--- src/rtl/definitions_pkg.sv ---
// Shared fetch-path types: address/instruction words, fetch FSM states, buffer entry layout.
// The legality helper is the single place that encodes the text-segment bounds.
package definitions_pkg;

  localparam int ADDR_W = 16;

  typedef logic [ADDR_W-1:0] word_ut;
  typedef logic [31:0]       word_32ut;

  localparam word_ut   TEXT_ORG  = 16'h0000;
  localparam word_ut   TEXT_END  = 16'h0100;
  localparam word_32ut NOP_INSTR = 32'h0000_0013;

  typedef enum logic {FETCH, HALT} fetch_state_e;

  typedef struct packed {
    word_ut   pc;
    word_32ut instr;
    logic     fault;
  } fetch_entry_t;

  // Bounds are checked one bit wider so pc+4 cannot wrap past TEXT_END unnoticed.
  function automatic logic pc_legal(word_ut pc);
    logic [ADDR_W:0] pc_end;
    logic [ADDR_W:0] pc_off;
    pc_end = {1'b0, pc} + (ADDR_W+1)'(4);
    pc_off = {1'b0, pc} - {1'b0, TEXT_ORG};
    return (pc[1:0] == 2'b00) && !pc_off[ADDR_W] && (pc_end <= {1'b0, TEXT_END});
  endfunction

endpackage

--- src/rtl/fetch_buffer.sv ---
// Two-entry shift FIFO of fetch entries; head is a register so outputs carry no logic.
// Latency 1 cycle push-to-head; flush overrides push/pop; caller must not push when full without popping.
module fetch_buffer
  import definitions_pkg::*;
#(
  parameter word_ut RESET_PC = TEXT_ORG
) (
  input  logic         clk_i,
  input  logic         rst_ni,
  input  logic         push,
  input  fetch_entry_t push_entry,
  input  logic         pop,
  input  logic         flush,
  output logic [1:0]   count,
  output fetch_entry_t head
);

  fetch_entry_t head_q;
  fetch_entry_t tail_q;
  logic [1:0]   count_q;
  logic         pop_ok;

  assign pop_ok = pop && (count_q != 2'd0);
  assign count  = count_q;
  assign head   = head_q;

  always_ff @(posedge clk_i or negedge rst_ni) begin
    if (!rst_ni) begin
      count_q <= 2'd0;
      head_q  <= '{pc: RESET_PC, instr: NOP_INSTR, fault: 1'b0};
      tail_q  <= '{pc: RESET_PC, instr: NOP_INSTR, fault: 1'b0};
    end else if (flush) begin
      count_q <= 2'd0;
    end else if (push && !pop_ok) begin
      if (count_q == 2'd0) head_q <= push_entry;
      else                 tail_q <= push_entry;
      count_q <= count_q + 2'd1;
    end else if (!push && pop_ok) begin
      // Head keeps its last contents when the buffer empties.
      if (count_q == 2'd2) head_q <= tail_q;
      count_q <= count_q - 2'd1;
    end else if (push && pop_ok) begin
      if (count_q == 2'd2) begin
        head_q <= tail_q;
        tail_q <= push_entry;
      end else begin
        head_q <= push_entry;
      end
    end
  end

endmodule

--- src/rtl/instr_fetch_unit.sv ---
// Fetch sequencer: drives the RAM address from pc_q and queues returned words for decode.
// Latency 1 cycle fetch/redirect to valid; stalls fetch while the buffer is full and not draining.
module instr_fetch_unit
  import definitions_pkg::*;
#(
  parameter word_ut RESET_PC  = TEXT_ORG,
  parameter int     BUF_DEPTH = 2
) (
  input  logic     clk_i,
  input  logic     rst_ni,
  output word_ut   imem_a_o,
  input  word_32ut imem_d_i,
  input  logic     redirect_i,
  input  word_ut   redirect_pc_i,
  output logic     instr_valid_o,
  input  logic     instr_ready_i,
  output word_32ut instr_o,
  output word_ut   instr_pc_o,
  output logic     instr_fault_o
);

  localparam logic [1:0] BUF_FULL = 2'(BUF_DEPTH);

  fetch_state_e state_q;
  word_ut       pc_q;
  logic [1:0]   count;
  fetch_entry_t head;
  fetch_entry_t push_entry;
  logic         handshake;
  logic         legal;
  logic         enq;

  assign imem_a_o      = pc_q;
  assign instr_valid_o = (count != 2'd0);
  assign instr_o       = head.instr;
  assign instr_pc_o    = head.pc;
  assign instr_fault_o = head.fault;

  assign handshake  = instr_valid_o && instr_ready_i;
  assign legal      = pc_legal(pc_q);
  assign enq        = (state_q == FETCH) && !redirect_i && ((count < BUF_FULL) || handshake);
  assign push_entry = legal ? '{pc: pc_q, instr: imem_d_i,  fault: 1'b0}
                            : '{pc: pc_q, instr: NOP_INSTR, fault: 1'b1};

  // An illegal PC is queued once as a fault marker and fetch parks until redirected.
  always_ff @(posedge clk_i or negedge rst_ni) begin
    if (!rst_ni) begin
      state_q <= FETCH;
      pc_q    <= RESET_PC;
    end else if (redirect_i) begin
      state_q <= FETCH;
      pc_q    <= redirect_pc_i;
    end else if (enq) begin
      if (legal) pc_q    <= pc_q + word_ut'(4);
      else       state_q <= HALT;
    end
  end

  fetch_buffer #(
    .RESET_PC (RESET_PC)
  ) u_fetch_buffer (
    .clk_i      (clk_i),
    .rst_ni     (rst_ni),
    .push       (enq),
    .push_entry (push_entry),
    .pop        (handshake),
    .flush      (redirect_i),
    .count      (count),
    .head       (head)
  );

endmodule

--- config.mk ---
export PLATFORM = ihp-sg13g2
export DESIGN_NAME = instr_fetch_unit
export DESIGN_NICKNAME = d
export VERILOG_FILES = /design/src/rtl/definitions_pkg.sv /design/src/rtl/fetch_buffer.sv /design/src/rtl/instr_fetch_unit.sv
export SDC_FILE = /design/constraint.sdc
export NUM_CORES = 1
export LEC_CHECK = 0
export BUFFER_PORTS_ARGS = -buffer_cell sg13g2_buf_4
export CAP_MARGIN = 20
export CORE_MARGIN = 24
export CORE_UTILIZATION = 45
export CTS_CLUSTER_DIAMETER = 50
export DETAILED_ROUTE_END_ITERATION = 16
export GPL_ROUTABILITY_DRIVEN = 1
export GPL_TIMING_DRIVEN = 0
export PLACE_DENSITY = 0.68
export SLEW_MARGIN = 20
export SYNTH_ARGS = -nofsm -noshare
export SYNTH_HDL_FRONTEND = slang
export SYNTH_HIERARCHICAL = 1
export SYNTH_SLANG_ARGS = --single-unit
--- constraint.sdc ---
create_clock -name clk_i -period 1.5 [get_ports clk_i]
set_input_delay 0.075 -clock clk_i [delete_from_list [all_inputs] [get_ports clk_i]]
set_output_delay 0.075 -clock clk_i [all_outputs]
set_load 0.02 [all_outputs]
# After elaboration in Yosys (flattened, before gate mapping)
# Index checks and enable logic that the tools add are counted.
[word_totals] regBits=117 latchBits=0 ramBits=0 rom_bits=0 in_bits=52 out_inout_bits=66 elab_cells=69 n_memories=0
[classes] add_sub_neg=4 n_mul=0 div_mod_pow=0 n_lt_le_gt_ge=2 eq_ne=6 n_shift=0 mux=21 bitwise=2 reduce_logical=25
[ops] operator="$mux 49" count=11
[ops] operator="$mux 16" count=3
[ops] operator="$mux 33" count=1
[ops] operator="$add 16x3->17 const B" count=1
[ops] operator="$le 17x9->1 const B" count=1
[ops] operator="$add 16x3->16 const B" count=1
[ops] operator="$reduce_bool 2->1" count=5
[ops] operator="$logic_and 1x1->1" count=8
[ops] operator="$mux 2" count=3
[ops] operator="$ne 2x2->1 const B" count=3
[ops] operator="$reduce_bool 3->1" count=2
[ops] operator="$reduce_and 5->1" count=1
[ops] operator="$logic_not 2->1" count=2
[ops] operator="$reduce_and 2->1" count=2
[ops] operator="$reduce_and 4->1" count=1
[ops] operator="$logic_not 1->1" count=3
[ops] operator="$mux 1" count=3
[ops] operator="$ne 3x2->1 const B" count=1
[ops] operator="$add 2x1->2 const B" count=1
[ops] operator="$eq 2x2->1 const B" count=1
[ops] operator="$lt 2x2->1 const B" count=1
[ops] operator="$ne 2x1->1 const B" count=1
[ops] operator="$not 1->1" count=2
[ops] operator="$sub 2x1->2 const B" count=1
[ops] operator="$logic_or 1x1->1" count=1

# Longest topological paths before layout
# Gate-level depths: netlist of the first run.
[logic_depth] ltp_word=9 ltp_mapped=11 depth_no_buf=8

# Modules after synthesis
# The synthesis of the first run kept the hierarchy.
[modules_own_cells] mod="fetch_buffer" n_inst=1 cells_each=294 area_per_inst_um2=8074.0 seq_area_each_um2=4898.9
[modules_own_cells] mod="instr_fetch_unit" n_inst=1 cells_each=142 area_per_inst_um2=2075.5 seq_area_each_um2=832.8

# Worst setup path after synthesis of the first run
# OpenSTA, ideal clock, no wires.
[synth_path] kind="flip-flop to flip-flop" from="reg u_fetch_buffer.count_q[1] (netlist: u_fetch_buffer/count[1])" to="reg u_fetch_buffer.head_q (netlist bit u_fetch_buffer/head[37])" setup_time_ps=122 arrival_time_ps=1226 t_required_ps=1378 setup_slack_ps=152 stages_incl_launch_ff=11 path_buffers=3 synth_period_minus_slack_ps=1348 path_cell_list="dfrbpq_1 -> or2_1 -> nand2_1 -> inv_1 -> nand2b_1 -> a22oi_1 -> buf_4 -> buf_16 -> buf_16 -> mux2_1 -> mux2_1"
[synth_between] elab_chain_len=8 word_cells_on_any_way=21 classes_between="order compare: 1; eq/ne: 3; mux: 4; reduce/logical: 13"
[synth_lines] item="start, declared" line="fetch_buffer.sv:20" source="logic [1:0] count_q;"
[synth_lines] item="start signal, assigned" line="fetch_buffer.sv:37" source="count_q <= count_q + 2'd1;"
[synth_lines] item="start signal, assigned" line="fetch_buffer.sv:41" source="count_q <= count_q - 2'd1;"
[synth_lines] item="$reduce_bool 2->1 *" line="instr_fetch_unit.sv:34" source="assign instr_valid_o = (count != 2'd0);"
[synth_lines] item="via instr_valid_o" line="instr_fetch_unit.sv:15" source="output logic instr_valid_o,"
[synth_lines] item="$logic_and 1x1->1 *" line="instr_fetch_unit.sv:39" source="assign handshake = instr_valid_o && instr_ready_i;"
[synth_lines] item="via handshake" line="instr_fetch_unit.sv:29" source="logic handshake;"
[synth_lines] item="$logic_or 1x1->1" line="instr_fetch_unit.sv:41" source="assign enq = (state_q == FETCH) && !redirect_i && ((count < BUF_FULL) || handshake);"
[synth_lines] item="$logic_and 1x1->1" line="instr_fetch_unit.sv:41"
[synth_lines] item="$logic_not 1->1" line="fetch_buffer.sv:38" source="end else if (!push && pop_ok) begin"
[synth_lines] item="$logic_and 1x1->1" line="fetch_buffer.sv:38"
[synth_lines] item="$ne 3x2->1 (no source line), or another cell as far along"
[synth_lines] item="$reduce_and 4->1 (no source line) or $mux 49 (tied branches)"
[synth_lines] item="end signal, assigned" line="fetch_buffer.sv:35" source="if (count_q == 2'd0) head_q <= push_entry;"
[synth_lines] item="end signal, assigned" line="fetch_buffer.sv:40" source="if (count_q == 2'd2) head_q <= tail_q;"
[synth_lines] item="end signal, assigned" line="fetch_buffer.sv:44" source="head_q <= tail_q;"
[synth_lines] item="end, declared" line="fetch_buffer.sv:18" source="fetch_entry_t head_q;"
# Mark *: on every way through the listed nets, which the timed path passes. The rest lies on a longest branch. The select of a mux whose other input is x is not followed.
# A chain may end at the register's enable or synchronous reset.

==> results.py, run 1 <==
metrics = {
    "hold_path": {
        "min_path_type": "in2reg",
    },
    "global_routing": {
        "track_usage_pct": 7.61,
        "grt_pass1_vias": 4649,
        "overflow": 0,
        "grt_pass1_wl_microns": 33600,
        "grt_max_degree": 17,
        "antenna_found_initial": 0,
    },
    "pwr": {
        "power_density_mw_per_mm2": 700,
        "p_comb_share_pct": 10.4,
        "p_clk_share_pct": 42.6,
        "p_sw_mw": 1.83,
        "p_int_mw": 8.55,
        "sw_frac_of_total_pct": 17.6,
        "p_leak_nw": 615,
        "ir_worst_vdd_v": 0.00698,
        "total_power_mw": 10.4,
        "sequentialPowerShare_pct": 47.0,
    },
    "detailed_routing": {
        "avgRoutedWirePerCell_microns": 30.5,
        "ant_nets": 0,
        "firstDrtPassIters": 4,
        "vias_per_cell": 5.79,
        "via_count": 4160,
        "drt_wl_total_microns": 21900,
        "drc_errors": 0,
        "drt_iter0_markers": 145,
    },
    "timing": {
        "slew_headroom_pct": 87.5,
        "worst_slew_pin_slew_ns": 0.313,
        "fin_skew_ns": 0.00601,
        "drv_fanout": 1,
        "finalCritPeriodShare_pct": 95.1,
        "finalSetupTns_ns": 0,
        "max_freq_ghz": 0.701,
        "hold_viol_final": 0,
        "fin_ws_ns": 0.0731,
        "finalSetupViolCount": 0,
        "finalCriticalPeriod_ns": 1.43,
        "slew_violations": 0,
    },
    "place": {
        "placed_cell_area_sq_mm": 0.0121,
        "io_buffers": 117,
        "dp.cells": 594,
        "pre_cts_slack_ns": -0.820,
        "gp_congestion": 0.549,
        "post-dp-hpwl_microns": 15800,
    },
    "die": {
        "die_area_sq_mm": 0.0393,
        "taps": 0,
        "rows": 39,
        "core_sq_mm": 0.0221,
        "start_util_pct": 46.0,
        "die_w_microns": 198,
        "die-height_microns": 198,
        "io_pins": 118,
    },
    "synth": {
        "synth_area_per_cell_sq_um": 23.3,
        "synth_area_leaders": "dfrbpq_1, mux2_1, and2_1, buf_1, buf_2",
        "synth-seq-cells": 117,
        "synth_top_area_share_pct": 56.5,
        "yosysUniqueCellTypes": 30,
        "syn_area_sq_mm": 0.0101,
        "ys_seq_area_share_pct": 56.5,
        "synth_area_leader_cell": "dfrbpq_1",
        "synthesis.instances": 436,
        "synth_fp_nets": 488,
        "ys.warnings.count": 4,
    },
    "final_layout": {
        "drive_gt1_share_pct": 30.9,
        "multi_input_area_sq_mm": 0.00388,
        "final_cells": 719,
        "nets": 762,
        "regArea_sq_mm": 0.00574,
        "final_common_cell": "mux2_1",
        "postLayoutCellArea_sq_mm": 0.0148,
        "areaGrowthSynthToFinish_pct": 46.2,
        "fillers": 946,
        "diodes": 0,
        "final_cell_mix": "mux2_1, buf_4, dfrbpq_1",
    },
    "status": {
        "violations": "fanout limit",
        "status": "complete, but fails checks",
    },
    "clock_network": {
        "cts-root-buf": "buf_8",
        "cts_buffers": 49,
        "cts_buffer_depth": 3,
        "worstSkewPairLatency_ns": 0.36,
        "htree_levels": 5,
        "clk_pin_slew_ns": 0.02,
        "cts_tree": "built",
        "cts_sinks": 117,
    },
    "critical_path": {
        "worstSetupPathType": "reg2reg",
        "crit_chain": "nor4_2, and2_2, and2_2, buf_8, buf_8, buf_2, buf_8, and2_2, mux2_1, mux2_1",
        "crit_path_start_kind": "register",
        "max_stage_delay_ns": 0.23,
        "crit_path_max_fanout": 8,
        "cp_data_required_time_ns": 1.74,
        "crit_family": "simple AND/OR/NAND/NOR gates",
        "endpoint_kind": "register",
        "crit_slowest_cell": "dfrbpq_1",
        "path_buf_inv": 4,
        "crit_arrival_ns": 1.67,
    },
    "run": {
        "drv_cap": 0,
    },
}
## worst min-delay path: stages
cell	delay [ns]
buf_4	0.08
nor2_2	0.05
buf_4	0.09
mux2_1	0.09
## state kept, by name (all words and copies together), names as in the netlist
name                   cells
u_fetch_buffer/head       49
u_fetch_buffer/count       2
state_q                    1
imem_a_o                  16
u_fetch_buffer/tail_q     49
## worst paths after layout
path / from / end / slack [ns] / cells after the start
min in group asynchronous: rst_ni / u_fetch_buffer/tail_q[29] / 0.10 / 2
setup / recovery: imem_a_o[9] / u_fetch_buffer/head[22] / 0.07 / 10
hold reg to reg: u_fetch_buffer/tail_q[1] / u_fetch_buffer/tail_q[1] / 0.29 / 2
setup reg to reg: imem_a_o[9] / u_fetch_buffer/head[22] / 0.07 / 10
hold / removal: redirect_i / u_fetch_buffer/head[47] / 0.08 / 4
max in group asynchronous: rst_ni / imem_a_o[2] / 0.83 / 4
## power by group through the flow
stage	sequential [mW]	combinational, mW	clock [mW]
4_1_cts	4.89	1.07	4.45
3_3_place_gp	4.91	0.927	0
5_1_grt	4.92	1.15	4.64
3_5_place_dp	4.91	0.967	0
2_1_floorplan	4.94	0.424	0
6_report	4.88	1.08	4.42
## routing by layer
layer / routed length (microns) / global-route usage (%)
Metal2: 12000 / 18.9
Metal3: 9800 / 12.2
Metal4: 165 / 0
Metal5: 0 / 0
## cells in the mapped netlist, drive strengths merged
| master | count |
|---|---|
| mux2 | 154 |
| nand3b | 3 |
| nor2 | 8 |
| nand2 | 11 |
| and2 | 32 |
| nor3 | 4 |
| nor4 | 3 |
| a21oi | 3 |
| dfrbpq | 117 |
| o21ai | 9 |
| or4 | 2 |
| inv | 13 |
| xnor2 | 1 |
| or2 | 4 |
| and4 | 1 |
| buf | 40 |
| nand2b | 4 |
| a22oi | 7 |
| nand4 | 2 |
| nor2b | 9 |
| nand3 | 9 |
## metrics by stage
stage	hold slack, ns	util [%]
final	0.0815	67.2
after global routing	0.0739	67.2
after CTS	0.0582	66.4
after detailed placement	0.236	55.0
after global placement	0.226	53.7
after floorplan	0.131	-
## repair_timing
| item | in CTS | in global routing |
|---|---|---|
| setup buffers | 8 | 8 |
| pin swaps | 4 | 5 |
| resized for setup | 28 | 20 |
| setup endpoints to repair | 78 | 66 |
| hold buffers | 49 | 0 |
| endpoints found under the hold margin | 50 | 0 |
## final cells by class
| cell class | instances | area share [%] |
|---|---|---|
| Buffer | 40 | 3.19 |
| Clock buffer | 49 | 10.1 |
| Clock inverter | 11 | 0.403 |
| Inverter | 13 | 0.636 |
| Multi-Input combinational cell | 266 | 26.1 |
| Sequential cell | 117 | 38.7 |
| Timing Repair Buffer | 223 | 20.9 |
## logic make-up (layout without fill, tap and decap cells)
| logic type | Yosys count | in the layout | synth area share [%] |
|---|---|---|---|
| buf+inv | 53 | 336 | 5.49 |
| simple gates | 92 | 92 | 8.55 |
| xor+xnor | 1 | 1 | 0.143 |
| flops | 117 | 117 | 56.5 |
| compound gates | 19 | 19 | 1.82 |
| mux | 154 | 154 | 27.5 |
Note: power is estimated with default switching activity, not from simulation.
==> run 2, diff against run 1 <==
GPL_TIMING_DRIVEN = 1   (was 0)
HOLD_SLACK_MARGIN = 0.02   (was not set)
REMOVE_ABC_BUFFERS = 1   (was not set)
==> results.py, run 2 (synthesis results as in run 1) <==
metrics = {
    "clock_network": {
        "worstSkewPairLatency_ns": 0.36,
        "clk_pin_slew_ns": 0.02,
        "cts_buffer_depth": 3,
        "cts_tree": "built",
        "cts_buffers": 49,
        "cts-root-buf": "buf_8",
        "htree_levels": 5,
        "cts_sinks": 117,
    },
    "pwr": {
        "sequentialPowerShare_pct": 47.5,
        "power_density_mw_per_mm2": 713,
        "p_clk_share_pct": 42.6,
        "p_comb_share_pct": 9.9,
        "p_leak_nw": 631,
        "sw_frac_of_total_pct": 17.2,
        "p_sw_mw": 1.77,
        "p_int_mw": 8.51,
        "ir_worst_vdd_v": 0.00539,
    },
    "timing": {
        "fin_ws_ns": 0.0484,
        "finalSetupViolCount": 0,
        "fin_skew_ns": 0.00435,
        "max_freq_ghz": 0.689,
        "drv_fanout": 1,
        "slew_violations": 0,
        "slew_headroom_pct": 88.8,
        "hold_viol_final": 0,
        "finalCritPeriodShare_pct": 96.8,
        "finalCriticalPeriod_ns": 1.45,
        "worst_slew_pin_slew_ns": 0.280,
    },
    "global_routing": {
        "grt_max_degree": 17,
        "antenna_found_initial": 0,
        "grt_pass1_wl_microns": 31100,
        "track_usage_pct": 6.93,
        "grt_pass1_vias": 4478,
        "overflow": 0,
    },
    "detailed_routing": {
        "via_count": 3972,
        "firstDrtPassIters": 4,
        "avgRoutedWirePerCell_microns": 28.7,
        "drc_errors": 0,
        "drt_wl_total_microns": 19900,
        "ant_nets": 0,
        "drt_iter0_markers": 136,
        "vias_per_cell": 5.72,
    },
    "place": {
        "io_buffers": 117,
        "gp_congestion": 0.556,
        "pre_cts_slack_ns": 0.0373,
        "post-dp-hpwl_microns": 14800,
    },
    "final_layout": {
        "final_common_cell": "mux2_1",
        "diodes": 0,
        "fillers": 971,
        "areaGrowthSynthToFinish_pct": 42.2,
        "final_cell_mix": "mux2_1, buf_4, dfrbpq_1",
        "nets": 738,
        "utilization_pct": 65.4,
        "drive_gt1_share_pct": 28.6,
        "multi_input_area_sq_mm": 0.00386,
        "regArea_sq_mm": 0.00573,
    },
    "critical_path": {
        "worstSetupPathType": "reg2reg",
        "cp_data_required_time_ns": 1.74,
        "crit_path_start_kind": "register",
        "endpoint_kind": "register",
        "crit_path_max_fanout": 8,
        "crit_path_start": "u_fetch_buffer/count[1]",
        "reg2reg_to": "u_fetch_buffer/head[26]",
        "reg2reg_from": "u_fetch_buffer/count[1]",
        "rr_worst_depth": 10,
        "r2r_slack_ns": 0.05,
        "crit_arrival_ns": 1.69,
    },
    "die": {
        "rows": 39,
        "die_area_sq_mm": 0.0393,
        "io_pins": 118,
        "die_w_microns": 198,
        "start_util_pct": 46.0,
        "core_sq_mm": 0.0221,
        "die-height_microns": 198,
        "taps": 0,
    },
    "run": {
        "drv_cap": 0,
    },
    "hold_path": {
        "min_path_type": "in2async",
    },
    "status": {
        "status": "complete, but fails checks",
        "violations": "fanout limit",
    },
}
-- run 2: cell count changes in the layout (fill, tap and decap cells not counted), moves of 4 or more --
cell | previous run | this run
buf_4 | 126 | 121
dfrbpq_1 | 113 | 117
buf_1 | 58 | 48
buf_16 | 20 | 16
dfrbpq_2 | 4 | 0
buf_2 | 19 | 15
-- run 2: cell type report --
cell class	instances	share of cell area, %
clock buffers	49	10.4
clock inverters	11	0.415
inverters	13	0.591
multi-input cells	266	26.8
flip-flops and latches	117	39.7
repair buffers	239	22.1
-- run 2: power groups by stage --
stage          clock network, mW  registers, mW  logic, mW
2_1_floorplan                  0           4.97      0.384
3_3_place_gp                   0           4.91      0.938
3_5_place_dp                   0           4.92      0.951
4_1_cts                     4.44           4.89       1.04
5_1_grt                     4.59           4.92       1.10
6_report                    4.38           4.89       1.02
-- run 2: worst max-delay path, cell delays in order (launching register included) --
cell	delay [ns]
dfrbpq_1	0.18
or2_1	0.12
nand2_1	0.04
inv_1	0.09
nand2b_1	0.10
a22oi_1	0.15
buf_1	0.13
buf_8	0.09
buf_4	0.13
mux2_1	0.18
mux2_1	0.12
-- run 2: timing repair --
action                                  in CTS  in global routing
hold buffers                                49                  0
endpoints found under the setup margin       0                 43
resized for setup                            0                  7
setup buffers                                0                  3
hold endpoints to repair                    49                  0
-- run 2: metrics by stage --
stage               cells  hold WS [ns]  TNS [ns]  power [mW]  cell area [sq um]
detailed placement    583         0.255         0        5.87              12000
CTS                   692        0.0394         0        10.4              14400
floorplan             396         0.131   -132.62        5.36               9680
finish                695        0.0499         0        10.3              14400
global route          695        0.0449   -0.0207        10.6              14400
global placement      583         0.251         0        5.85              12000
-- run 2: worst max-delay path by stage --
stage,endpoint,slack [ns],cells past startpoint
after global routing,u_fetch_buffer/head[26],-0.01,10
after floorplan,u_fetch_buffer/tail_q[0],-1.46,6
final,u_fetch_buffer/head[26],0.05,10
after detailed placement,u_fetch_buffer/head[3],0.04,9
after CTS,u_fetch_buffer/head[26],0.01,9
after global placement,u_fetch_buffer/head[12],0.08,10
-- run 2: metal layers --
layer / wire length (microns) / GRT usage [%] / vias to the layer above
Metal1: - / - / 2111
Metal4: 143 / 0 / 0
Metal5: 0 / 0 / -
Metal3: 9850 / 12.5 / 42
Metal2: 9930 / 15.5 / 1819
